This design was run with a modified .lib file in place of the original IHP SG13G2 PDK's. Gate delays, capacitances and power were changed (see the excerpt below), so these are not the results of the original IHP SG13G2. The PDK's .lef, .gds and wire RC files are unchanged.

$ cat src/rtl/tone_monitor.sv
// Speaker tone monitor: measures the period of the speaker square wave in clk
// cycles, derives its frequency with a restoring divider, and counts distinct notes.
module tone_monitor #(
    parameter int unsigned FCLK        = 50_000_000,
    parameter int unsigned TIMEOUT_CYC = FCLK / 50
) (
    input  logic        clk,
    input  logic        reset_n,
    input  logic        spkr_in,
    output logic [31:0] freq,
    output logic [31:0] period,
    output logic        freq_valid,
    output logic        tone_on,
    output logic [7:0]  note_count
);

    localparam int unsigned CW  = 32;
    localparam int unsigned BW  = 5;
    localparam logic [CW-1:0] TIMEOUT  = CW'(TIMEOUT_CYC);
    localparam logic [CW-1:0] DIVIDEND = CW'(FCLK);

    localparam logic [1:0] S_IDLE   = 2'd0;
    localparam logic [1:0] S_ARMED  = 2'd1;
    localparam logic [1:0] S_DIVIDE = 2'd2;
    localparam logic [1:0] S_REPORT = 2'd3;

    logic          sync1_q, sync1_d, sync2_q, sync2_d, prev_q, prev_d;
    logic [1:0]    state_q, state_d;
    logic [CW-1:0] cnt_q, cnt_d, cnt_meas_q, cnt_meas_d;
    logic [CW-1:0] rem_q, rem_d, quo_q, quo_d;
    logic [BW-1:0] bit_q, bit_d;
    logic [CW-1:0] freq_q, freq_d, period_q, period_d;
    logic          freq_valid_q, freq_valid_d, tone_on_q, tone_on_d;
    logic [7:0]    note_q, note_d;

    logic          rise;
    logic [CW:0]   rem_sh;
    logic          q_bit;
    logic [CW-1:0] rem_sub;
    logic [CW-1:0] abs_diff;

    // Next-state, datapath and output computation
    always_comb begin
        sync1_d      = spkr_in;
        sync2_d      = sync1_q;
        prev_d       = sync2_q;
        state_d      = state_q;
        cnt_meas_d   = cnt_meas_q;
        rem_d        = rem_q;
        quo_d        = quo_q;
        bit_d        = bit_q;
        freq_d       = freq_q;
        period_d     = period_q;
        freq_valid_d = 1'b0;
        tone_on_d    = tone_on_q;
        note_d       = note_q;

        rise     = sync2_q & ~prev_q;
        rem_sh   = {rem_q, quo_q[CW-1]};
        q_bit    = (rem_sh >= {1'b0, cnt_meas_q});
        rem_sub  = rem_sh[CW-1:0] - cnt_meas_q;
        abs_diff = (quo_q >= freq_q) ? (quo_q - freq_q) : (freq_q - quo_q);

        // Period counter runs in every state and saturates at the timeout
        if (rise) begin
            cnt_d = CW'(1);
        end else if (cnt_q < TIMEOUT) begin
            cnt_d = cnt_q + CW'(1);
        end else begin
            cnt_d = cnt_q;
        end

        case (state_q)
            S_IDLE: begin
                if (rise) begin
                    state_d = S_ARMED;
                end
            end
            S_ARMED: begin
                if (rise) begin
                    cnt_meas_d = cnt_q;
                    quo_d      = DIVIDEND;
                    rem_d      = '0;
                    bit_d      = '0;
                    state_d    = S_DIVIDE;
                end else if (cnt_q == TIMEOUT) begin
                    tone_on_d = 1'b0;
                    state_d   = S_IDLE;
                end
            end
            S_DIVIDE: begin
                rem_d = q_bit ? rem_sub : rem_sh[CW-1:0];
                quo_d = {quo_q[CW-2:0], q_bit};
                bit_d = bit_q + BW'(1);
                if (bit_q == BW'(CW - 1)) begin
                    state_d = S_REPORT;
                end
            end
            S_REPORT: begin
                period_d     = cnt_meas_q;
                freq_d       = quo_q;
                freq_valid_d = 1'b1;
                // A jump of more than 1/16 of the old frequency counts as a new note
                if (!tone_on_q) begin
                    tone_on_d = 1'b1;
                    note_d    = note_q + 8'd1;
                end else if (abs_diff > (freq_q >> 4)) begin
                    note_d = note_q + 8'd1;
                end
                state_d = S_ARMED;
            end
            default: state_d = S_IDLE;
        endcase
    end

    always_ff @(posedge clk) begin
        if (!reset_n) begin
            sync1_q      <= 1'b0;
            sync2_q      <= 1'b0;
            prev_q       <= 1'b0;
            state_q      <= S_IDLE;
            cnt_q        <= '0;
            cnt_meas_q   <= '0;
            rem_q        <= '0;
            quo_q        <= '0;
            bit_q        <= '0;
            freq_q       <= '0;
            period_q     <= '0;
            freq_valid_q <= 1'b0;
            tone_on_q    <= 1'b0;
            note_q       <= '0;
        end else begin
            sync1_q      <= sync1_d;
            sync2_q      <= sync2_d;
            prev_q       <= prev_d;
            state_q      <= state_d;
            cnt_q        <= cnt_d;
            cnt_meas_q   <= cnt_meas_d;
            rem_q        <= rem_d;
            quo_q        <= quo_d;
            bit_q        <= bit_d;
            freq_q       <= freq_d;
            period_q     <= period_d;
            freq_valid_q <= freq_valid_d;
            tone_on_q    <= tone_on_d;
            note_q       <= note_d;
        end
    end

    assign freq       = freq_q;
    assign period     = period_q;
    assign freq_valid = freq_valid_q;
    assign tone_on    = tone_on_q;
    assign note_count = note_q;

endmodule

$ cat config.mk
export PLATFORM = ihp-sg13g2
export DESIGN_NAME = tone_monitor
export DESIGN_NICKNAME = d
export VERILOG_FILES = /design/src/rtl/tone_monitor.sv
export SDC_FILE = /design/constraint.sdc
export NUM_CORES = 1
export LEC_CHECK = 0
export BUFFER_PORTS_ARGS = -buffer_cell sg13g2_buf_2
export CAP_MARGIN = 40
export CORE_ASPECT_RATIO = 1.2
export CORE_MARGIN = 22
export CORE_UTILIZATION = 30
export DETAILED_ROUTE_END_ITERATION = 12
export GPL_ROUTABILITY_DRIVEN = 0
export LIB_FILES = /design/modified/sg13g2_stdcell_typ_1p20V_25C.lib
export SLEW_MARGIN = 20
export SYNTH_ARGS = -nofsm -noshare
export SYNTH_HDL_FRONTEND = slang
export SYNTH_SLANG_ARGS = --single-unit
$ cat constraint.sdc
create_clock -name clk -period 1.7 [get_ports clk]
set_input_delay 0.34 -clock clk [delete_from_list [all_inputs] [get_ports clk]]
set_output_delay 0.34 -clock clk [all_outputs]
set_load 0.005 [all_outputs]
$ cat ihp-sg13g2_excerpts/config.mk
# Some lines of ihp-sg13g2/config.mk
# A value set with ?= is a default, which the design's own settings replace.
export DONT_USE_CELLS += \
sg13g2_lgcp_1 \
sg13g2_sighold \
sg13g2_slgcp_1 \
sg13g2_dfrbp_2
export IO_PLACER_V ?= Metal2
export IO_PLACER_H ?= Metal3
export MIN_ROUTING_LAYER    ?= Metal2
export MAX_ROUTING_LAYER    ?= Metal5
$ cat ihp-sg13g2_excerpts/tech.lef
# Some lines of ihp-sg13g2/lef/sg13g2_tech.lef
LAYER Metal2
  TYPE ROUTING ;
  DIRECTION VERTICAL ;
  PITCH 0.48 ;
  WIDTH 0.20 ;
END Metal2
LAYER Metal3
  TYPE ROUTING ;
  DIRECTION HORIZONTAL ;
  PITCH 0.42 ;
  WIDTH 0.20 ;
END Metal3
LAYER Metal4
  TYPE ROUTING ;
  DIRECTION VERTICAL ;
  PITCH 0.48 ;
  WIDTH 0.20 ;
END Metal4
LAYER Metal5
  TYPE ROUTING ;
  DIRECTION HORIZONTAL ;
  PITCH 0.42 ;
  WIDTH 0.20 ;
END Metal5
# Some lines of ihp-sg13g2/lef/sg13g2_stdcell.lef
SITE CoreSite
  CLASS CORE ;
  SIZE 0.48 BY 3.78 ;
END CoreSite
$ cat ihp-sg13g2_excerpts/setRC.tcl
# Some lines of ihp-sg13g2/setRC.tcl
# Resistance in kohm and capacitance in pF, per um of wire. Final timing uses extracted values instead.
set_layer_rc -layer Metal2 -resistance 2.53519E-03 -capacitance 1.69121E-04
set_layer_rc -layer Metal3 -resistance 1.54329E-03 -capacitance 1.82832E-04
set_layer_rc -layer Metal4 -resistance 6.31424E-04 -capacitance 1.66454E-04
set_layer_rc -layer Metal5 -resistance 6.84051E-04 -capacitance 8.57431E-05
set_wire_rc -signal -resistance 2.07259E-03 -capacitance 1.73072E-04
set_wire_rc -clock -resistance 2.48603E-03 -capacitance 1.44812E-04
$ cat ihp-sg13g2_excerpts/modified/cells.lib
/* modified .lib: these are not the original PDK's values */
/* An excerpt, not the whole library; the values are the modified ones that the flow read. Cells:
   for some kinds of gate, the type with the most instances after synthesis of run 1. Some cells of
   the worst setup path after layout of run 1 are included. Some of that path's arcs have their
   delay table, with only the index points near the path's slews and loads. Where several tables fit
   an arc's edges, the slowest sets its delay; tables that set no delay on this path are left out.
   The other tables are samples, cut to their first index points. Everything else is left out. */
/* /design/modified/sg13g2_stdcell_typ_1p20V_25C.lib (modified) */
library (sg13g2_stdcell_typ_1p20V_25C) {
  delay_model : table_lookup;
  capacitive_load_unit (1,pf);
  leakage_power_unit : "1pW";
  time_unit : "1ns";
  voltage_unit : "1V";
  nom_voltage : 1.2;
  power_lut_template (POWER_7x7ds1) {
    variable_1 : input_transition_time;
    variable_2 : total_output_net_capacitance;
  }
  lu_table_template (TIMING_DELAY_7x7ds1) {
    variable_1 : input_net_transition;
    variable_2 : total_output_net_capacitance;
  }
  power_lut_template (passive_POWER_7x1ds1) {
    variable_1 : input_transition_time;
  }
  cell (sg13g2_a21oi_1) {
    area : 9.072;
    cell_leakage_power : 128.214;
    pin (Y) {
      direction : "output";
      function : "!((A1*A2)+B1)";
    }
    pin (A1) {
      direction : "input";
      capacitance : 0.00283308;
      rise_capacitance : 0.00280676;
      fall_capacitance : 0.0028594;
    }
    pin (A2) {
      direction : "input";
      capacitance : 0.00286652;
      rise_capacitance : 0.00291007;
      fall_capacitance : 0.00282297;
    }
    pin (B1) {
      direction : "input";
      capacitance : 0.00270559;
      rise_capacitance : 0.00277187;
      fall_capacitance : 0.00263932;
    }
  }
  cell (sg13g2_a221oi_1) {
    area : 14.5152;
    pin (Y) {
      direction : "output";
      function : "!((A1*A2)+(B1*B2)+C1)";
      timing () {
        related_pin : "B1";
        timing_sense : negative_unate;
        timing_type : combinational;
        when : "(A1 * !A2 * B2 * !C1)";
        cell_fall (TIMING_DELAY_7x7ds1) {
          index_1 ("0.0186, 0.0966");
          index_2 ("0.001, 0.0234");
          values ( \
            "0.0251343, 0.0772987", \
            "0.0424794, 0.100577" \
          );
        }
      }
    }
    pin (A1) {
      direction : "input";
      capacitance : 0.00278856;
      rise_capacitance : 0.00276477;
      fall_capacitance : 0.00281234;
    }
    pin (A2) {
      direction : "input";
      capacitance : 0.00282232;
      rise_capacitance : 0.00286771;
      fall_capacitance : 0.00277694;
    }
    pin (B1) {
      direction : "input";
      capacitance : 0.00274906;
      rise_capacitance : 0.00274124;
      fall_capacitance : 0.00275688;
    }
    pin (B2) {
      direction : "input";
      capacitance : 0.00283935;
      rise_capacitance : 0.00290013;
      fall_capacitance : 0.00277858;
    }
    pin (C1) {
      direction : "input";
      capacitance : 0.00268455;
      rise_capacitance : 0.00275737;
      fall_capacitance : 0.00261172;
    }
  }
  cell (sg13g2_and2_1) {
    area : 9.072;
    cell_leakage_power : 309.623;
    pin (X) {
      direction : "output";
      function : "(A*B)";
    }
    pin (A) {
      direction : "input";
      capacitance : 0.00277139;
      rise_capacitance : 0.00277336;
      fall_capacitance : 0.00276941;
    }
    pin (B) {
      direction : "input";
      capacitance : 0.00276437;
      rise_capacitance : 0.00282256;
      fall_capacitance : 0.00270619;
    }
  }
  cell (sg13g2_and4_1) {
    area : 14.5152;
    pin (X) {
      direction : "output";
      function : "(A*B*C*D)";
      timing () {
        related_pin : "A";
        timing_sense : positive_unate;
        timing_type : combinational;
        cell_fall (TIMING_DELAY_7x7ds1) {
          index_1 ("0.0186, 0.0966");
          index_2 ("0.001, 0.0234");
          values ( \
            "0.0362208, 0.0687044", \
            "0.0565917, 0.0898155" \
          );
        }
      }
    }
    pin (A) {
      direction : "input";
      capacitance : 0.00258305;
      rise_capacitance : 0.00256848;
      fall_capacitance : 0.00259762;
    }
    pin (B) {
      direction : "input";
      capacitance : 0.00272041;
      rise_capacitance : 0.00275798;
      fall_capacitance : 0.00268283;
    }
    pin (C) {
      direction : "input";
      capacitance : 0.0027154;
      rise_capacitance : 0.00276312;
      fall_capacitance : 0.00266768;
    }
    pin (D) {
      direction : "input";
      capacitance : 0.00272407;
      rise_capacitance : 0.00278208;
      fall_capacitance : 0.00266605;
    }
  }
  cell (sg13g2_buf_1) {
    area : 7.2576;
    cell_leakage_power : 175.404;
    pin (X) {
      direction : "output";
      function : "A";
      timing () {
        related_pin : "A";
        timing_sense : positive_unate;
        timing_type : combinational;
        cell_fall (TIMING_DELAY_7x7ds1) {
          index_1 ("0.0186, 0.0966");
          index_2 ("0.001, 0.0234");
          values ( \
            "0.0416317, 0.0852339", \
            "0.0675302, 0.112287" \
          );
        }
      }
    }
    pin (A) {
      direction : "input";
      capacitance : 0.00228602;
      rise_capacitance : 0.00231566;
      fall_capacitance : 0.00225639;
    }
  }
  cell (sg13g2_dfrbpq_1) {
    area : 48.9888;
    cell_leakage_power : 842.351;
    pin (Q) {
      direction : "output";
      function : "IQ";
    }
    pin (CLK) {
      direction : "input";
      capacitance : 0.00321283;
      rise_capacitance : 0.00344445;
      fall_capacitance : 0.00294261;
      internal_power () {
        rise_power (passive_POWER_7x1ds1) {
          index_1 ("0.0186, 0.0966");
          values ( \
            "0.0127038, 0.0122596" \
          );
        }
      }
    }
    pin (D) {
      direction : "input";
      capacitance : 0.00164676;
      rise_capacitance : 0.00163505;
      fall_capacitance : 0.00165848;
    }
    pin (RESET_B) {
      direction : "input";
      capacitance : 0.00590053;
      rise_capacitance : 0.00591204;
      fall_capacitance : 0.00589092;
    }
    ff (IQ,IQN) {
      clear : "RESET_B'";
      clocked_on : "CLK";
      next_state : "D";
    }
  }
  cell (sg13g2_dfrbpq_2) {
    area : 50.8032;
    pin (Q) {
      direction : "output";
      function : "IQ";
      timing () {
        related_pin : "CLK";
        timing_sense : non_unate;
        timing_type : rising_edge;
        cell_rise (TIMING_DELAY_7x7ds1) {
          index_1 ("0.0186, 0.0966");
          index_2 ("0.001, 0.0468");
          values ( \
            "0.0837395, 0.119623", \
            "0.102514, 0.138393" \
          );
        }
      }
    }
    pin (CLK) {
      direction : "input";
      capacitance : 0.00322371;
      rise_capacitance : 0.00345572;
      fall_capacitance : 0.00295302;
    }
    pin (D) {
      direction : "input";
      capacitance : 0.001651;
      rise_capacitance : 0.00163946;
      fall_capacitance : 0.00166256;
    }
    pin (RESET_B) {
      direction : "input";
      capacitance : 0.00595164;
      rise_capacitance : 0.00596365;
      fall_capacitance : 0.00594162;
    }
    ff (IQ,IQN) {
      clear : "RESET_B'";
      clocked_on : "CLK";
      next_state : "D";
    }
  }
  cell (sg13g2_inv_1) {
    area : 5.4432;
    cell_leakage_power : 104.585;
    pin (Y) {
      direction : "output";
      function : "!(A)";
      timing () {
        related_pin : "A";
        timing_sense : negative_unate;
        timing_type : combinational;
        cell_rise (TIMING_DELAY_7x7ds1) {
          index_1 ("0.0186, 0.0966, 0.174");
          index_2 ("0.001, 0.0234");
          values ( \
            "0.0125445, 0.0517871", \
            "0.0242984, 0.0777012", \
            "0.0301702, 0.0982283" \
          );
        }
      }
    }
    pin (A) {
      direction : "input";
      capacitance : 0.00237998;
      rise_capacitance : 0.00242294;
      fall_capacitance : 0.00233704;
    }
  }
  cell (sg13g2_mux2_1) {
    area : 18.144;
    cell_leakage_power : 534.556;
    pin (X) {
      direction : "output";
      function : "(!S*A0)+(S*A1)";
      timing () {
        related_pin : "A0";
        timing_sense : positive_unate;
        timing_type : combinational;
        cell_rise (TIMING_DELAY_7x7ds1) {
          index_1 ("0.0186, 0.0966");
          index_2 ("0.001, 0.0234");
          values ( \
            "0.0427694, 0.0810001", \
            "0.0619949, 0.100406" \
          );
        }
      }
    }
    pin (A0) {
      direction : "input";
      capacitance : 0.00258591;
      rise_capacitance : 0.0026254;
      fall_capacitance : 0.00254641;
    }
    pin (A1) {
      direction : "input";
      capacitance : 0.00268269;
      rise_capacitance : 0.00272202;
      fall_capacitance : 0.00264336;
    }
    pin (S) {
      direction : "input";
      capacitance : 0.00469679;
      rise_capacitance : 0.00473983;
      fall_capacitance : 0.00465375;
    }
  }
  cell (sg13g2_nand2_1) {
    area : 7.2576;
    cell_leakage_power : 160.054;
    pin (Y) {
      direction : "output";
      function : "!(A*B)";
      internal_power () {
        related_pin : "B";
        rise_power (POWER_7x7ds1) {
          index_1 ("0.0186, 0.0966");
          index_2 ("0.001, 0.0234");
          values ( \
            "0.00222505, 0.00239335", \
            "0.00205104, 0.00223807" \
          );
        }
      }
    }
    pin (A) {
      direction : "input";
      capacitance : 0.00242418;
      rise_capacitance : 0.00245922;
      fall_capacitance : 0.00238914;
    }
    pin (B) {
      direction : "input";
      capacitance : 0.00250162;
      rise_capacitance : 0.00260067;
      fall_capacitance : 0.00240257;
    }
  }
  cell (sg13g2_nand3_1) {
    area : 9.072;
    pin (Y) {
      direction : "output";
      function : "!(A*B*C)";
      timing () {
        related_pin : "A";
        timing_sense : negative_unate;
        timing_type : combinational;
        cell_fall (TIMING_DELAY_7x7ds1) {
          index_1 ("0.0186, 0.0966");
          index_2 ("0.001, 0.0234, 0.039");
          values ( \
            "0.0259185, 0.106343, 0.161251", \
            "0.0409582, 0.128078, 0.183298" \
          );
        }
      }
    }
    pin (A) {
      direction : "input";
      capacitance : 0.00241901;
      rise_capacitance : 0.00244922;
      fall_capacitance : 0.00238879;
    }
    pin (B) {
      direction : "input";
      capacitance : 0.00252797;
      rise_capacitance : 0.00261652;
      fall_capacitance : 0.00243942;
    }
    pin (C) {
      direction : "input";
      capacitance : 0.0025025;
      rise_capacitance : 0.00260421;
      fall_capacitance : 0.0024008;
    }
  }
  cell (sg13g2_nor2_1) {
    area : 7.2576;
    cell_leakage_power : 163.359;
    pin (Y) {
      direction : "output";
      function : "!(A+B)";
    }
    pin (A) {
      direction : "input";
      capacitance : 0.00249336;
      rise_capacitance : 0.00246999;
      fall_capacitance : 0.00251673;
    }
    pin (B) {
      direction : "input";
      capacitance : 0.00239363;
      rise_capacitance : 0.00245407;
      fall_capacitance : 0.00233318;
    }
  }
  cell (sg13g2_nor3_1) {
    area : 9.072;
    pin (Y) {
      direction : "output";
      function : "!(A+B+C)";
      timing () {
        related_pin : "B";
        timing_sense : negative_unate;
        timing_type : combinational;
        cell_fall (TIMING_DELAY_7x7ds1) {
          index_1 ("0.0186, 0.0966, 0.174");
          index_2 ("0.001, 0.0234");
          values ( \
            "0.0166897, 0.0468545", \
            "0.0338735, 0.0752831", \
            "0.0435455, 0.0968101" \
          );
        }
      }
    }
    pin (A) {
      direction : "input";
      capacitance : 0.002469;
      rise_capacitance : 0.00243551;
      fall_capacitance : 0.00250249;
    }
    pin (B) {
      direction : "input";
      capacitance : 0.00247825;
      rise_capacitance : 0.00247037;
      fall_capacitance : 0.00248614;
    }
    pin (C) {
      direction : "input";
      capacitance : 0.00237698;
      rise_capacitance : 0.00244047;
      fall_capacitance : 0.0023135;
    }
  }
  cell (sg13g2_o21ai_1) {
    area : 9.072;
    cell_leakage_power : 296.338;
    pin (Y) {
      direction : "output";
      function : "!((A1+A2)*B1)";
      timing () {
        related_pin : "A1";
        timing_sense : negative_unate;
        timing_type : combinational;
        cell_fall (TIMING_DELAY_7x7ds1) {
          index_1 ("0.0186, 0.0966, 0.174");
          index_2 ("0.001, 0.0234");
          values ( \
            "0.0245616, 0.0749335", \
            "0.0388025, 0.0935741", \
            "0.0476396, 0.109338" \
          );
        }
      }
      internal_power () {
        related_pin : "B1";
        rise_power (POWER_7x7ds1) {
          index_1 ("0.0186, 0.0966, 0.174");
          index_2 ("0.001, 0.0234, 0.039");
          values ( \
            "0.00208863, 0.002722, 0.0027126", \
            "0.00189948, 0.00243091, 0.00247898", \
            "0.00208235, 0.00225251, 0.00242068" \
          );
        }
      }
    }
    pin (A1) {
      direction : "input";
      capacitance : 0.00357384;
      rise_capacitance : 0.00367203;
      fall_capacitance : 0.00347566;
    }
    pin (A2) {
      direction : "input";
      capacitance : 0.00354104;
      rise_capacitance : 0.00373919;
      fall_capacitance : 0.00334288;
    }
    pin (B1) {
      direction : "input";
      capacitance : 0.00340221;
      rise_capacitance : 0.0034976;
      fall_capacitance : 0.00330682;
    }
  }
  cell (sg13g2_or2_1) {
    area : 9.072;
    cell_leakage_power : 141.321;
    pin (X) {
      direction : "output";
      function : "(A+B)";
    }
    pin (A) {
      direction : "input";
      capacitance : 0.00214781;
      rise_capacitance : 0.00213959;
      fall_capacitance : 0.00215603;
    }
    pin (B) {
      direction : "input";
      capacitance : 0.00199849;
      rise_capacitance : 0.0020436;
      fall_capacitance : 0.00195338;
    }
  }
  cell (sg13g2_or3_2) {
    area : 14.5152;
    pin (X) {
      direction : "output";
      function : "(A+B+C)";
      timing () {
        related_pin : "B";
        timing_sense : positive_unate;
        timing_type : combinational;
        cell_fall (TIMING_DELAY_7x7ds1) {
          index_1 ("0.0186, 0.0966");
          index_2 ("0.001, 0.0468, 0.078");
          values ( \
            "0.0941062, 0.146854, 0.170416", \
            "0.110751, 0.163689, 0.187538" \
          );
        }
      }
    }
    pin (A) {
      direction : "input";
      capacitance : 0.00224955;
      rise_capacitance : 0.00225676;
      fall_capacitance : 0.00224233;
    }
    pin (B) {
      direction : "input";
      capacitance : 0.00219374;
      rise_capacitance : 0.00222401;
      fall_capacitance : 0.00216347;
    }
    pin (C) {
      direction : "input";
      capacitance : 0.00208514;
      rise_capacitance : 0.00217065;
      fall_capacitance : 0.00199963;
    }
  }
  cell (sg13g2_tiehi) {
    area : 7.2576;
    cell_leakage_power : 131.229;
    pin (L_HI) {
      direction : "output";
      function : "1";
    }
  }
  cell (sg13g2_xnor2_1) {
    area : 14.5152;
    cell_leakage_power : 278.517;
    pin (Y) {
      direction : "output";
      function : "!(A^B)";
      timing () {
        related_pin : "A";
        timing_sense : non_unate;
        timing_type : combinational;
        cell_rise (TIMING_DELAY_7x7ds1) {
          index_1 ("0.0186, 0.0966, 0.174");
          index_2 ("0.001, 0.0234, 0.039");
          values ( \
            "0.0435169, 0.149132, 0.221078", \
            "0.0655502, 0.174866, 0.247103", \
            "0.0792378, 0.197094, 0.269954" \
          );
        }
      }
    }
    pin (A) {
      direction : "input";
      capacitance : 0.00511583;
      rise_capacitance : 0.00514603;
      fall_capacitance : 0.00508563;
    }
    pin (B) {
      direction : "input";
      capacitance : 0.00463036;
      rise_capacitance : 0.00464975;
      fall_capacitance : 0.00461098;
    }
  }
}
Results with the modified .lib:
Word level (Yosys, flattened, before mapping)
Index checks and enable logic that the tools add are counted.
- register bits after elaboration: 212
- output and inout port bits: 74
- add/subtract/negate cells: 6
- magnitude comparators: 4
- equal/unequal tests: 12
- multiplexer cells: 21
- bitwise operators: 3
- reductions and logical operators: 10
- operator list (kind ; count):
    two-way mux 32 bit ; 4
    case mux 32 bit (2 select lines) ; 2
    subtractor 32 bit ; 3
    greater-or-equal comparator 33 x 32 -> 1 bit ; 1
    adder 32 x 1 -> 32 bit, second input constant ; 1
    == test 32 x 20 -> 1 bit, second input constant ; 1
    greater-or-equal comparator 32 bit ; 1
    > comparator 32 x 28 -> 1 bit ; 1
    less-than comparator 32 x 20 -> 1 bit, second input constant ; 1
    two-way mux 8 bit ; 2
    != test 2 bit, second input constant ; 5
    case mux 5 bit (2 select lines) ; 1
    adder 8 x 1 -> 8 bit, second input constant ; 1
    two-way mux 2 bit ; 4
    case mux 2 bit (4 select lines) ; 1
    AND reduction 2 bit ; 3
    AND reduction 3 bit ; 2
    nonzero test 2 bit ; 3
    adder 5 x 1 -> 5 bit, second input constant ; 1
    == test 5 bit, second input constant ; 1
    two-way mux 1 bit ; 5
    two-way mux 5 bit ; 1
    == test 2 bit, second input constant ; 2
    != test 3 bit, second input constant ; 1
    other kinds (7) ; 8

Logic depth before layout (Yosys ltp)
Gate-level depths: netlist of run 1.
- word-level depth: 5
- gate-level depth with buffers: 26
- depth with buffers taken out: 16

Least setup slack after synthesis of run 1
OpenSTA, ideal clock, no wires.
- path kind: reg-to-reg
- start: register freq_q[11], in the netlist freq[11]
- end: register note_q[5], in the netlist note_count[5]
- data arrival time: 1709 ps
- data required time: 1642 ps
- setup slack: -67 ps
- stages on the path, launching flop included: 26
- period minus slack after synthesis: 1767 ps
- cells stage by stage: dfrbpq_1 buf_8 xnor2_1 buf_4 nand4_1 nor3_2 or3_2 buf_8 and4_1 buf_8 nor4_2 o21ai_1 buf_4 buf_8 mux2_1 xnor2_1 nor4_2 and4_1 buf_8 nand3_1 nor4_2 a221oi_1 buf_4 buf_16 or3_1 a21oi_2
- word-level cells in the longest chain between the ends: 5
- elaborated cells between the ends (all ways): 7
- those cells by class: add/sub: 2; order compare: 2; eq/ne: 1; mux: 1; reduce/logical: 1
- RTL lines (what ; RTL line ; source):
    start: declaration ; 32 ; logic [CW-1:0] freq_q, freq_d, period_q, period_d;
    start signal: assignment ; 142 ; freq_q <= freq_d;
    subtractor 32 bit or greater-or-equal comparator 32 bit (tied branches) ; 62 ; abs_diff = (quo_q >= freq_q) ? (quo_q - freq_q) : (freq_q - quo_q);
    two-way mux 32 bit ; 62 ;
    > comparator 32 x 28 -> 1 bit (*) ; 107 ; end else if (abs_diff > (freq_q >> 4)) begin
    != test 2 x 1 -> 1 bit (no line) (*) ; -- ;
    AND reduction 2 bit (no line) (*) ; -- ;
    end signal: assignment ; 146 ; note_q <= note_d;
    end: declaration ; 34 ; logic [7:0] note_q, note_d;
Mark *: on every way between the ends. The rest lies on a longest branch, timed or not.
A chain may end at the register's enable or synchronous reset.

Final worst setup path of run 1
- start: register freq_q[10], in the netlist freq[10]
- end: register note_q[1], in the netlist note_count[1]
The elaborated chain is that of the path after synthesis.

Use of the excerpt's cells after synthesis of run 1
- instances and area (library cell ; count ; total area (µm²)):
    nand2_1 ; 299 ; 2170.0
    dfrbpq_1 ; 212 ; 10385.6
    buf_1 ; 198 ; 1437.0
    o21ai_1 ; 183 ; 1660.2
    a21oi_1 ; 182 ; 1651.1
    nor2_1 ; 159 ; 1154.0
    nand3_1 ; 92 ; 834.6
    xnor2_1 ; 84 ; 1219.3
    and2_1 ; 80 ; 725.8
    inv_1 ; 72 ; 391.9
    mux2_1 ; 51 ; 925.3
    a221oi_1 ; 44 ; 638.7
    nor3_1 ; 35 ; 317.5
    or2_1 ; 35 ; 317.5
    and4_1 ; 20 ; 290.3
    or3_2 ; 1 ; 14.5
    tiehi ; 1 ; 7.3
    other types (18) ; 508 ; 5778.1
    all cells ; 2256 ; 29918.7

Worst setup path after layout of run 1, arc by arc
Extracted parasitics: loads include the wires, and delays are computed at the effective capacitance, not at the whole load.
- path kind: reg-to-reg
- launch clock arrival: 0.2070 ns
- arc by arc (library cell ; arc ; edges ; wire delay to the input (ns) ; input transition (ns) ; fanout ; load (pF) ; cell delay (ns)):
    dfrbpq_2 ; CLK->Q ; rise->rise ; 0.0000 ; 0.0252 ; 6 ; 0.0238 ; 0.1030
    buf_1 ; A->X ; rise->rise ; 0.0002 ; 0.0301 ; 4 ; 0.0148 ; 0.0750
    nand2b_1 ; A_N->Y ; rise->rise ; 0.0001 ; 0.0539 ; 4 ; 0.0220 ; 0.0758
    a221oi_1 ; B1->Y ; rise->fall ; 0.0001 ; 0.0624 ; 1 ; 0.0033 ; 0.0405
    or3_2 ; B->X ; fall->fall ; 0.0000 ; 0.0405 ; 3 ; 0.0170 ; 0.1170
    and4_1 ; A->X ; fall->fall ; 0.0004 ; 0.0353 ; 3 ; 0.0119 ; 0.0565
    nor4_2 ; B->Y ; fall->rise ; 0.0001 ; 0.0283 ; 2 ; 0.0094 ; 0.0974
    o21ai_1 ; A1->Y ; rise->fall ; 0.0001 ; 0.0880 ; 1 ; 0.0094 ; 0.0575
    buf_8 ; A->X ; fall->fall ; 0.0001 ; 0.0406 ; 8 ; 0.0612 ; 0.0737
    buf_16 ; A->X ; fall->fall ; 0.0029 ; 0.0305 ; 7 ; 0.0332 ; 0.0587
    buf_1 ; A->X ; fall->fall ; 0.0008 ; 0.0177 ; 1 ; 0.0059 ; 0.0508
    buf_1 ; A->X ; fall->fall ; 0.0001 ; 0.0218 ; 5 ; 0.0231 ; 0.0856
    nor3_1 ; A->Y ; fall->rise ; 0.0003 ; 0.0618 ; 1 ; 0.0050 ; 0.0771
    nor3_1 ; B->Y ; rise->fall ; 0.0000 ; 0.0613 ; 1 ; 0.0068 ; 0.0354
    a22oi_1 ; A2->Y ; fall->rise ; 0.0001 ; 0.0277 ; 2 ; 0.0142 ; 0.0782
    and4_1 ; C->X ; rise->rise ; 0.0002 ; 0.0849 ; 3 ; 0.0162 ; 0.1232
    nand3_1 ; A->Y ; rise->fall ; 0.0004 ; 0.0507 ; 1 ; 0.0134 ; 0.0780
    nor4_2 ; D->Y ; fall->rise ; 0.0003 ; 0.0780 ; 1 ; 0.0097 ; 0.0814
    a221oi_1 ; A2->Y ; rise->fall ; 0.0002 ; 0.0871 ; 4 ; 0.0170 ; 0.0870
    buf_2 ; A->X ; fall->fall ; 0.0003 ; 0.0770 ; 8 ; 0.0313 ; 0.1020
    or3_1 ; B->X ; fall->fall ; 0.0005 ; 0.0480 ; 1 ; 0.0037 ; 0.0856
    a21oi_1 ; A2->Y ; fall->rise ; 0.0000 ; 0.0207 ; 1 ; 0.0027 ; 0.0362
- data arrival time: 1.8900 ns
- data required time: 1.8453 ns
- setup slack: -0.0447 ns

Results with the modified .lib:
==> impl_metrics.ini, run 1 <==
[power]
p_leak_nw = 9340
power.total_mw = 14.0
ir_worst_vdd_mv = 10.6
pwr_density_cell_nw_per_um2 = 422

[floorplanning]
core_um2 = 99100
tap_cells = 0
rows = 91
design.die.area_um2 = 130000
start_util_pct = 30.2
fp.dieH_um = 390
dieWidth_um = 332
ioPinCount = 77

[drt]
vias_per_cell = 5.99
drtPass1Iterations = 5
drc = 0
num_vias = 15300
routed_wirelength_mm = 65.5
ant_nets = 0
first_iter_violations = 888
wire_per_inst_um = 25.6

[synthesis]
synth_top_cell_by_area = dfrbpq_1
yosysWarnings = 1
yosys.cell_types.count = 35
avgSynthCellArea_um2 = 13.3
synth_top_area_share_pct = 34.7
netlist_area_um2 = 29900
postSynthCellCount = 2256
ys.flop_type = dfrbpq_1
yosys_register_bits = 212
ys_seq_area_share_pct = 34.7
synth.area.top_cells = dfrbpq_1, nand2_1, o21ai_1, a21oi_1, buf_1

[clock_tree]
cts_hold_buf = 0
clk_pin_slew_ps = 30
clkLatencyLatePin_ps = 210
clockRootBuffer = buf_16
cts_tree = done
htreeDepth = 2
cts_buffers = 32
cts_buffer_depth = 3
cts_sinks = 212

[worst_setup_path]
crit_required_ps = 1850
reg2reg_depth = 21
worst_path_max_delay_cell = or3_2
critPathMaxStageDelay_ps = 120
cp_max_fo = 8
arrival_ps = 1890
worstSetupEndpointType = flop
crit_type = reg2reg
startpoint_type = flop
crit_path_cell_trace = buf_1 -> nand2b_1 -> a221oi_1 -> or3_2 -> and4_1 -> nor4_2 -> o21ai_1 -> buf_8 -> buf_16 -> buf_1 -> buf_1 -> nor3_1 -> nor3_1 -> a22oi_1 -> and4_1 -> nand3_1 -> nor4_2 -> a221oi_1 -> buf_2 -> or3_1 -> a21oi_1
critPathMostFrequentCell = buf_1

[timing]
hold_viol_final = 0
clock_skew_ps = 9.14
period_minus_slack_ps = 1740
finalWorstSetupSlack_ps = -44.7
finalSetupViolCount = 8
period_share_pct = 103
fmax_mhz = 573
drv_fanout = 0
hold_slack_ps = 132
worst_slew_pin_slew_ps = 241
tns_ps = -240
relSlewSlack_pct = 90.4
rsz0062_at_grt = true
finalMaxSlewViolations = 0

[outcome]
violations = negative setup slack
outcome = complete, but fails checks

[global_routing]
grt_pass1_wl_mm = 100
antenna_found_initial = 0
grt_pass1_vias = 14900
grtUsageTotal_pct = 6.49
grt_max_degree = 9
grt_remaining_overflow = 0

[placement]
port_buffers = 76
dp_hpwl_mm = 53.1

[layout]
layout.nets = 2558
fill_cells = 6622
layout-drive-gt1-share_pct = 6.77
num_antenna_cells = 0
area_delta_synth_final_pct = 11.2

[run]
cap_violations = 0

[hold_path]
hold_class = reg2reg
hold_depth = 1
==> layout make-up <==
type / count / area, um^2 / area share (%)
tie: 212 / 1540 / 4.62
timing repair buffer: 361 / 2930 / 8.82
inverter: 72 / 392 / 1.18
sequential: 212 / 10400 / 31.3
clock buffer: 34 / 1540 / 4.63
multi-input combinational: 1664 / 16500 / 49.5
==> worst paths after layout <==
kind	start	endpoint	slack, ps
max	freq[10]$_SDFFE_PN0P_	note_count[1]$_SDFFE_PN0P_	-40
min	sync1_q$_SDFF_PN0_	prev_d$_SDFF_PN0_	130
max reg2reg	freq[10]$_SDFFE_PN0P_	note_count[1]$_SDFFE_PN0P_	-40
min reg2reg	sync1_q$_SDFF_PN0_	prev_d$_SDFF_PN0_	130
==> sequential cells by signal (all words and copies together) (netlist names) <==
name and count:
cnt_meas_q 32, cnt_q 32, freq 32, period 32, quo_q 32, rem_q 32, note_count 8, bit_q 5
state_q 2, freq_valid 1, prev_d 1, prev_q 1, sync1_q 1, tone_on 1
==> layer usage <==
metal	global-route usage [%]	routed length (um)
Metal5	0	37
Metal4	0.222	3120
Metal3	10.3	29100
Metal2	16.0	33200
==> through the flow <==
| stage | instances | worst slack [ps] | util [%] | area [um^2] |
|---|---|---|---|---|
| CTS | 2541 | 0.0435 | 33.4 | 33100 |
| detailed placement | 2485 | -86.0 | 31.7 | 31400 |
| global route | 2555 | -149 | 33.6 | 33300 |
| finish | 2555 | -44.7 | 33.6 | 33300 |
| floorplan | 2467 | 2.54 | - | 31500 |
| global placement | 2485 | -48.1 | 31.7 | 31400 |
==> cell usage after synthesis, types with 77 or more instances <==
library cell  number
buf_2             83
a21oi_1          182
buf_1            198
xnor2_1           84
dfrbpq_1         212
o21ai_1          183
nor2b_1           77
nand3_1           92
nand2_1          299
nor2_1           159
nand2b_1          89
and2_1            80
==> worst max-delay path, delay by kind of cell (launching register included) <==
family	cells	cell delay, ps
AND/OR/NAND/NOR	10	850
flip-flops	1	100
AO/OA/AOI/OAI	5	310
buffers and inverters	6	450
==> cell usage in the layout (no fill, tap or decap), types with 2 or more instances in the layout <==
master,instances
a221oi_1,44
and2_1,80
mux2_1,51
buf_8,4
buf_2,100
nand4_1,22
nand3b_1,8
or4_1,7
xnor2_1,84
and3_1,17
or3_1,16
nor3_2,4
xor2_1,59
nor2_1,159
nor3_1,34
buf_1,252
and4_1,19
tiehi,212
nand2b_1,89
dfrbpq_2,9
a21o_1,43
nand2_1,298
a21oi_2,7
nor2b_1,75
a22oi_1,20
nor4_1,27
buf_16,35
nor4_2,5
o21ai_1,183
inv_1,72
nor2b_2,2
a21oi_1,181
or2_1,35
nand3_1,92
buf_4,4
dfrbpq_1,203
==> cell families after synthesis <==
logic type / after synthesis / share of synthesized area, %
mux: 51 / 3.09
compound gates: 478 / 16.0
buf+inv: 379 / 10.3
other cells: 1 / 0.0243
xor+xnor: 143 / 6.94
flops: 212 / 34.7
simple gates: 992 / 28.9
==> power by group <==
part	total, mW	switching [mW]	internal, mW
combinational	1.61	0.879	0.727
sequential	7.83	0.0158	7.81
clock	4.60	1.64	2.95
total	14.0	2.54	11.5
==> timing repair <==
| item | 4_1_cts | 5_1_grt |
|---|---|---|
| endpoints found under the setup margin | 8 | 37 |
| gates cloned | 0 | 0 |
| pin swaps | 25 | 20 |
| setup buffers | 22 | 15 |
| resized for setup | 16 | 8 |
| hold endpoints to repair | 0 | 0 |
Note: power is estimated with default switching activity, not from simulation.
==> inputs of run 2 (changes only) <==
--- a/config.mk
+++ b/config.mk
@@ -10,6 +10,7 @@
 export CORE_ASPECT_RATIO = 1.2
 export CORE_MARGIN = 22
 export CORE_UTILIZATION = 30
+export CTS_BUF_LIST = sg13g2_buf_2
 export DETAILED_ROUTE_END_ITERATION = 12
 export GPL_ROUTABILITY_DRIVEN = 0
 export LIB_FILES = /design/modified/sg13g2_stdcell_typ_1p20V_25C.lib
==> constraint.sdc (replaced) <==
create_clock -name clk -period 1.7 [get_ports clk]
set_input_delay 0.34 -clock clk [delete_from_list [all_inputs] [get_ports clk]]
set_output_delay 0.34 -clock clk [all_outputs]
set_load 0.05 [all_outputs]
Results with the modified .lib:
==> run 2 against run 1 <==
The run ends with max-fanout violations, negative setup slack unresolved. Count of clock-buffer cells in the layout increased by 63. Combinational power about the same. Total power decreased by 15%. Largest power group unchanged. Critical path type unchanged. Global-route usage increased by 0.11 points. First-iteration DRC count decreased by 9.1%.
==> impl_metrics.ini, run 2 (synthesis results as in run 1) <==
[outcome]
outcome = complete, but fails checks
violations = max-fanout violations, negative setup slack

[power]
p_sw_share_pct = 19.4
ir_worst_vdd_mv = 5.37
p_sw_mw = 2.32
clock_power_share_pct = 21.7
intPower_mw = 9.63
pwr_density_cell_nw_per_um2 = 365
power_frac_comb_pct = 13.2
p_leak_nw = 9350
power.total_mw = 12.0
p_seq_share_pct = 65.1

[floorplanning]
dieWidth_um = 332
design.die.area_um2 = 130000
core_um2 = 99100
tap_cells = 0
ioPinCount = 77
rows = 91
fp.dieH_um = 390
start_util_pct = 30.2

[run]
cap_violations = 0

[timing]
fmax_mhz = 583
hold_viol_final = 0
finalWorstSetupSlack_ps = -14.1
worst_slew_pin_slew_ps = 297
rsz0062_at_grt = true
finalSetupViolCount = 5
finalMaxSlewViolations = 0
relSlewSlack_pct = 88.2
period_minus_slack_ps = 1710
clock_skew_ps = 35.0
hold_slack_ps = 137
period_share_pct = 101
drv_fanout = 1

[hold_path]
hold_class = reg2reg
hold_depth = 1

[clock_tree]
clockRootBuffer = buf_2
clkLatencyLatePin_ps = 400
clk_pin_slew_ps = 40
cts_buffers = 74
cts_tree = done
cts_buffer_depth = 3
cts_sinks = 212
htreeDepth = 4

[global_routing]
antenna_found_initial = 0
grt_pass1_vias = 15000
grt_max_degree = 17
grtUsageTotal_pct = 6.60
grt_pass1_wl_mm = 102
grt_remaining_overflow = 0

[drt]
ant_nets = 0
first_iter_violations = 807
wire_per_inst_um = 25.4
drc = 0
num_vias = 15400
vias_per_cell = 5.89
drtPass1Iterations = 5
routed_wirelength_mm = 66.6

[layout]
mostFrequentLayoutCells = nand2_1, buf_1, tiehi
layout-drive-gt1-share_pct = 9.92
final_area_um2 = 32800
area_delta_synth_final_pct = 9.54
final_cell_count_no_fill = 2620
num_antenna_cells = 0
layout_commonest_cell = nand2_1
layout.nets = 2595

[worst_setup_path]
crit_required_ps = 2040
cp_max_fo = 8
startpoint_type = flop
crit_type = reg2reg
worstSetupEndpointType = flop
arrival_ps = 2060
reg2reg_depth = 20

[placement]
placed_cells = 2480
port_buffers = 76
dp_hpwl_mm = 53.8
place_area_um2 = 31400
## run 2: cell types whose count changed in the layout (fill, tap and decap cells not counted), moves of 3 or more
cell	previous run	this run
buf_16	35	0
buf_1	252	244
dfrbpq_2	9	16
buf_8	4	10
dfrbpq_1	203	196
buf_2	100	195
inv_2	0	5
a21oi_1	181	178
nor4_2	5	9
nor4_1	27	23
a21oi_2	7	10
## run 2: repair_timing
| item | in CTS | in global routing |
|---|---|---|
| hold endpoints to repair | 1 | 1 |
| endpoints found under the setup margin | 8 | 37 |
| pin swaps | 3 | 48 |
| setup buffers | 6 | 28 |
| hold buffers | 1 | 1 |
| gates resized for setup | 0 | 41 |
## run 2: final timing paths
kind                         start                          to  slack, ps
min             sync1_q$_SDFF_PN0_           prev_d$_SDFF_PN0_        140
max reg2reg  quo_q[8]$_SDFFE_PN0P_  note_count[3]$_SDFFE_PN0P_        -10
max          quo_q[8]$_SDFFE_PN0P_  note_count[3]$_SDFFE_PN0P_        -10
min reg2reg     sync1_q$_SDFF_PN0_           prev_d$_SDFF_PN0_        140
## run 2: routing by layer
| metal | wire length (um) | global-route usage [%] | share of wire, % |
|---|---|---|---|
| Metal5 | 85 | 0 | 0.13 |
| Metal4 | 3090 | 0.183 | 4.6 |
| Metal3 | 28800 | 10.3 | 43 |
| Metal2 | 34600 | 16.5 | 52 |
## run 2: power groups by stage
stage / combinational [mW] / clock [mW] / sequential, mW
after floorplan: 1.18 / 0 / 7.87
after global placement: 1.50 / 0 / 7.88
after detailed placement: 1.50 / 0 / 7.88
after CTS: 1.51 / 2.64 / 7.78
after global routing: 1.72 / 2.92 / 7.77
final: 1.58 / 2.60 / 7.78
## run 2: per-stage QoR
step | TNS, ps | setup slack [ps] | util, %
after floorplan | -83.7 | -20.9 | -
after global placement | -732 | -115 | 31.6
after detailed placement | -583 | -96.1 | 31.6
after CTS | 0 | 0.271 | 32.6
after global routing | -672 | -96.3 | 33.1
final | -46.8 | -14.1 | 33.1
## run 2: cell type report
| cell class | count | area, um^2 |
|---|---|---|
| inverters | 72 | 394 |
| clock buffers | 97 | 880 |
| tie cells | 212 | 1540 |
| clock inverters | 7 | 45.4 |
| repair buffers | 356 | 2960 |
| multi-input cells | 1664 | 16500 |
| fillers | 6725 | 66300 |
| flip-flops and latches | 212 | 10400 |
## run 2: worst max-delay path, stage by stage, from the launching register on
cell and delay (ps):
dfrbpq_1 120, xnor2_1 100, nand4_1 100, buf_1 80, nor3_2 40, or3_2 70
and4_1 90, nor4_2 30, o21ai_1 70, buf_8 80, buf_2 70, mux2_1 90
xnor2_1 90, xnor2_1 80, and4_1 60, buf_1 60, a21o_1 60, a221oi_1 150
buf_4 130, o21ai_1 40, a21oi_2 30
==> inputs of run 3 (changes only) <==
--- a/config.mk
+++ b/config.mk
@@ -5,6 +5,7 @@
 export SDC_FILE = /design/constraint.sdc
 export NUM_CORES = 1
 export LEC_CHECK = 0
+export ABC_AREA = 1
 export BUFFER_PORTS_ARGS = -buffer_cell sg13g2_buf_2
 export CAP_MARGIN = 40
 export CORE_ASPECT_RATIO = 1.2
Results with the modified .lib:
==> run 3 against run 2 <==
The run ends with max-fanout violations unresolved. Count of clock-buffer cells in the layout increased by 2. Sequential share of layout area is 3.7 points higher. Cell count fell by 4.9%. Register-to-register slack better by 70 ps. Critical path type unchanged. Critical endpoint is now note_count[2]$_SDFFE_PN0P_. Highest routed layer unchanged.
==> impl_metrics.ini, run 3 <==
[outcome]
outcome = complete, but fails checks
violations = max-fanout violations

[worst_setup_path]
critPathMaxStageDelay_ps = 100
arrival_ps = 1980
crit_type = reg2reg
startpoint_type = flop
cp_max_fo = 8
worst_path_max_delay_cell = dfrbpq_2
worstSetupEndpointType = flop
critPathMostFrequentCell = nand2_2
crit_required_ps = 2040

[global_routing]
grt_pass1_wl_mm = 84.0
antenna_found_initial = 0
grt_pass1_vias = 13300
grtUsageTotal_pct = 6.08
grt_remaining_overflow = 0
grt_max_degree = 17

[synthesis]
synth_top_cell_by_area = dfrbpq_1
yosys_register_bits = 212
post-synth-top-count-cell = inv_1
synth_top_area_share_pct = 39.6
ys.flop_type = dfrbpq_1
yosysWarnings = 1
netlist_area_um2 = 26200
yosys.cell_types.count = 38
postSynthCellCount = 2060
synth.area.top_cells = dfrbpq_1, a21oi_1, nor2_1, o21ai_1, nand2_1
ys_top_cells_by_count = inv_1, a21oi_1, nor2_1
avgSynthCellArea_um2 = 12.7
ys_seq_area_share_pct = 39.6

[power]
p_sw_mw = 2.79
power_frac_comb_pct = 17.6
power.total_mw = 12.7
p_leak_nw = 8060
p_sw_share_pct = 22.0
intPower_mw = 9.87
clock_power_share_pct = 20.7
pwr_density_cell_nw_per_um2 = 432
p_seq_share_pct = 61.7
ir_worst_vdd_mv = 7.22

[clock_tree]
cts_sinks = 212
cts_buffers = 74
cts_tree = done
clk_pin_slew_ps = 50
htreeDepth = 4
clkLatencyLatePin_ps = 430
clockRootBuffer = buf_2
cts_buffer_depth = 3

[floorplanning]
start_util_pct = 30.3
fp.dieH_um = 368
rows = 85
core_um2 = 86700
design.die.area_um2 = 116000
dieWidth_um = 314
tap_cells = 0
ioPinCount = 77

[layout]
final_util_pct = 33.8
layout-drive-gt1-share_pct = 13.5
layout_commonest_cell = inv_1
num_antenna_cells = 0
area_delta_synth_final_pct = 11.7
final_cell_count_no_fill = 2491
layout.nets = 2467
mostFrequentLayoutCells = inv_1, a21oi_1, nor2_1

[timing]
clock_skew_ps = 54.3
relSlewSlack_pct = 88.8
hold_viol_final = 0
period_minus_slack_ps = 1640
fmax_mhz = 608
rsz0062_at_grt = true
finalMaxSlewViolations = 0
worst_slew_pin_slew_ps = 280
drv_fanout = 1
period_share_pct = 96.7
tns_ps = 0
finalSetupViolCount = 0

[drt]
first_iter_violations = 570
vias_per_cell = 5.46
ant_nets = 0
wire_per_inst_um = 21.6
drtPass1Iterations = 4
drc = 0
num_vias = 13600
routed_wirelength_mm = 53.9

[run]
cap_violations = 0

[hold_path]
hold_class = reg2reg

[placement]
placed_cells = 2368
port_buffers = 76
dp_hpwl_mm = 43.7
-- run 3: power groups by stage --
| stage | Combinational (mW) | Sequential [mW] | Clock, mW |
|---|---|---|---|
| 2_1_floorplan | 1.71 | 7.91 | 0 |
| 3_3_place_gp | 2.02 | 7.92 | 0 |
| 3_5_place_dp | 2.03 | 7.92 | 0 |
| 4_1_cts | 2.04 | 7.81 | 2.67 |
| 5_1_grt | 2.50 | 7.81 | 2.94 |
| 6_report | 2.23 | 7.82 | 2.62 |
-- run 3: final timing paths --
| kind | slack (ps) | depth (start not counted) | startpoint | end |
|---|---|---|---|---|
| worst min register to register | 120 | 2 | prev_d$_SDFF_PN0_ | prev_q$_SDFF_PN0_ |
| worst max-delay path | 60 | 33 | quo_q[0]$_SDFFE_PN0P_ | note_count[2]$_SDFFE_PN0P_ |
| worst min-delay path | 120 | 2 | prev_d$_SDFF_PN0_ | prev_q$_SDFF_PN0_ |
| worst max register to register | 60 | 33 | quo_q[0]$_SDFFE_PN0P_ | note_count[2]$_SDFFE_PN0P_ |
-- run 3: cells by family after synthesis --
kind of cell,count (synthesis),share of synthesized area [%]
flip-flops,212,39.6
XOR/XNOR,45,2.49
AND/OR/NAND/NOR,808,25.3
other,1,0.0277
buffers and inverters,436,12.5
AO/OA/AOI/OAI,558,20.2
-- run 3: per-stage QoR --
step	worst slack (ps)	area (um^2)	hold slack, ps
global route	-135	29300	121
floorplan	97.6	27800	120
global placement	66.8	28000	121
finish	55.7	29300	117
CTS	18.4	29000	26.0
detailed placement	45.2	28000	124
-- run 3: area by class of cell --
class | instances | area [um^2]
fillers | 5906 | 57400
multi-input cells | 1411 | 12600
flip-flops and latches | 212 | 10400
repair buffers | 230 | 2000
inverters | 323 | 1830
tie cells | 212 | 1540
clock buffers | 99 | 898
clock inverters | 4 | 32.7
-- run 3: metal layers --
layer	wire length (um)	up-vias	share of wire, %	global-route usage, %
Metal5	2	-	0.0037	0
Metal4	1980	2	3.7	0.0329
Metal3	22800	311	42	9.50
Metal2	29100	5878	54	15.4
Metal1	-	7410	-	-
-- run 3: critical path: cells and delay by family, from the launching register on --
family,cells,cell delay (ps)
flip-flops,1,100
buffers and inverters,3,240
XOR/XNOR,1,90
AND/OR/NAND/NOR,24,870
AO/OA/AOI/OAI,5,270
-- run 3: what timing repair did --
action	in CTS	in global routing
hold endpoints to repair	1	2
hold buffers	1	1
gates resized for setup	0	37
setup buffers	0	18
setup endpoints to repair	0	37
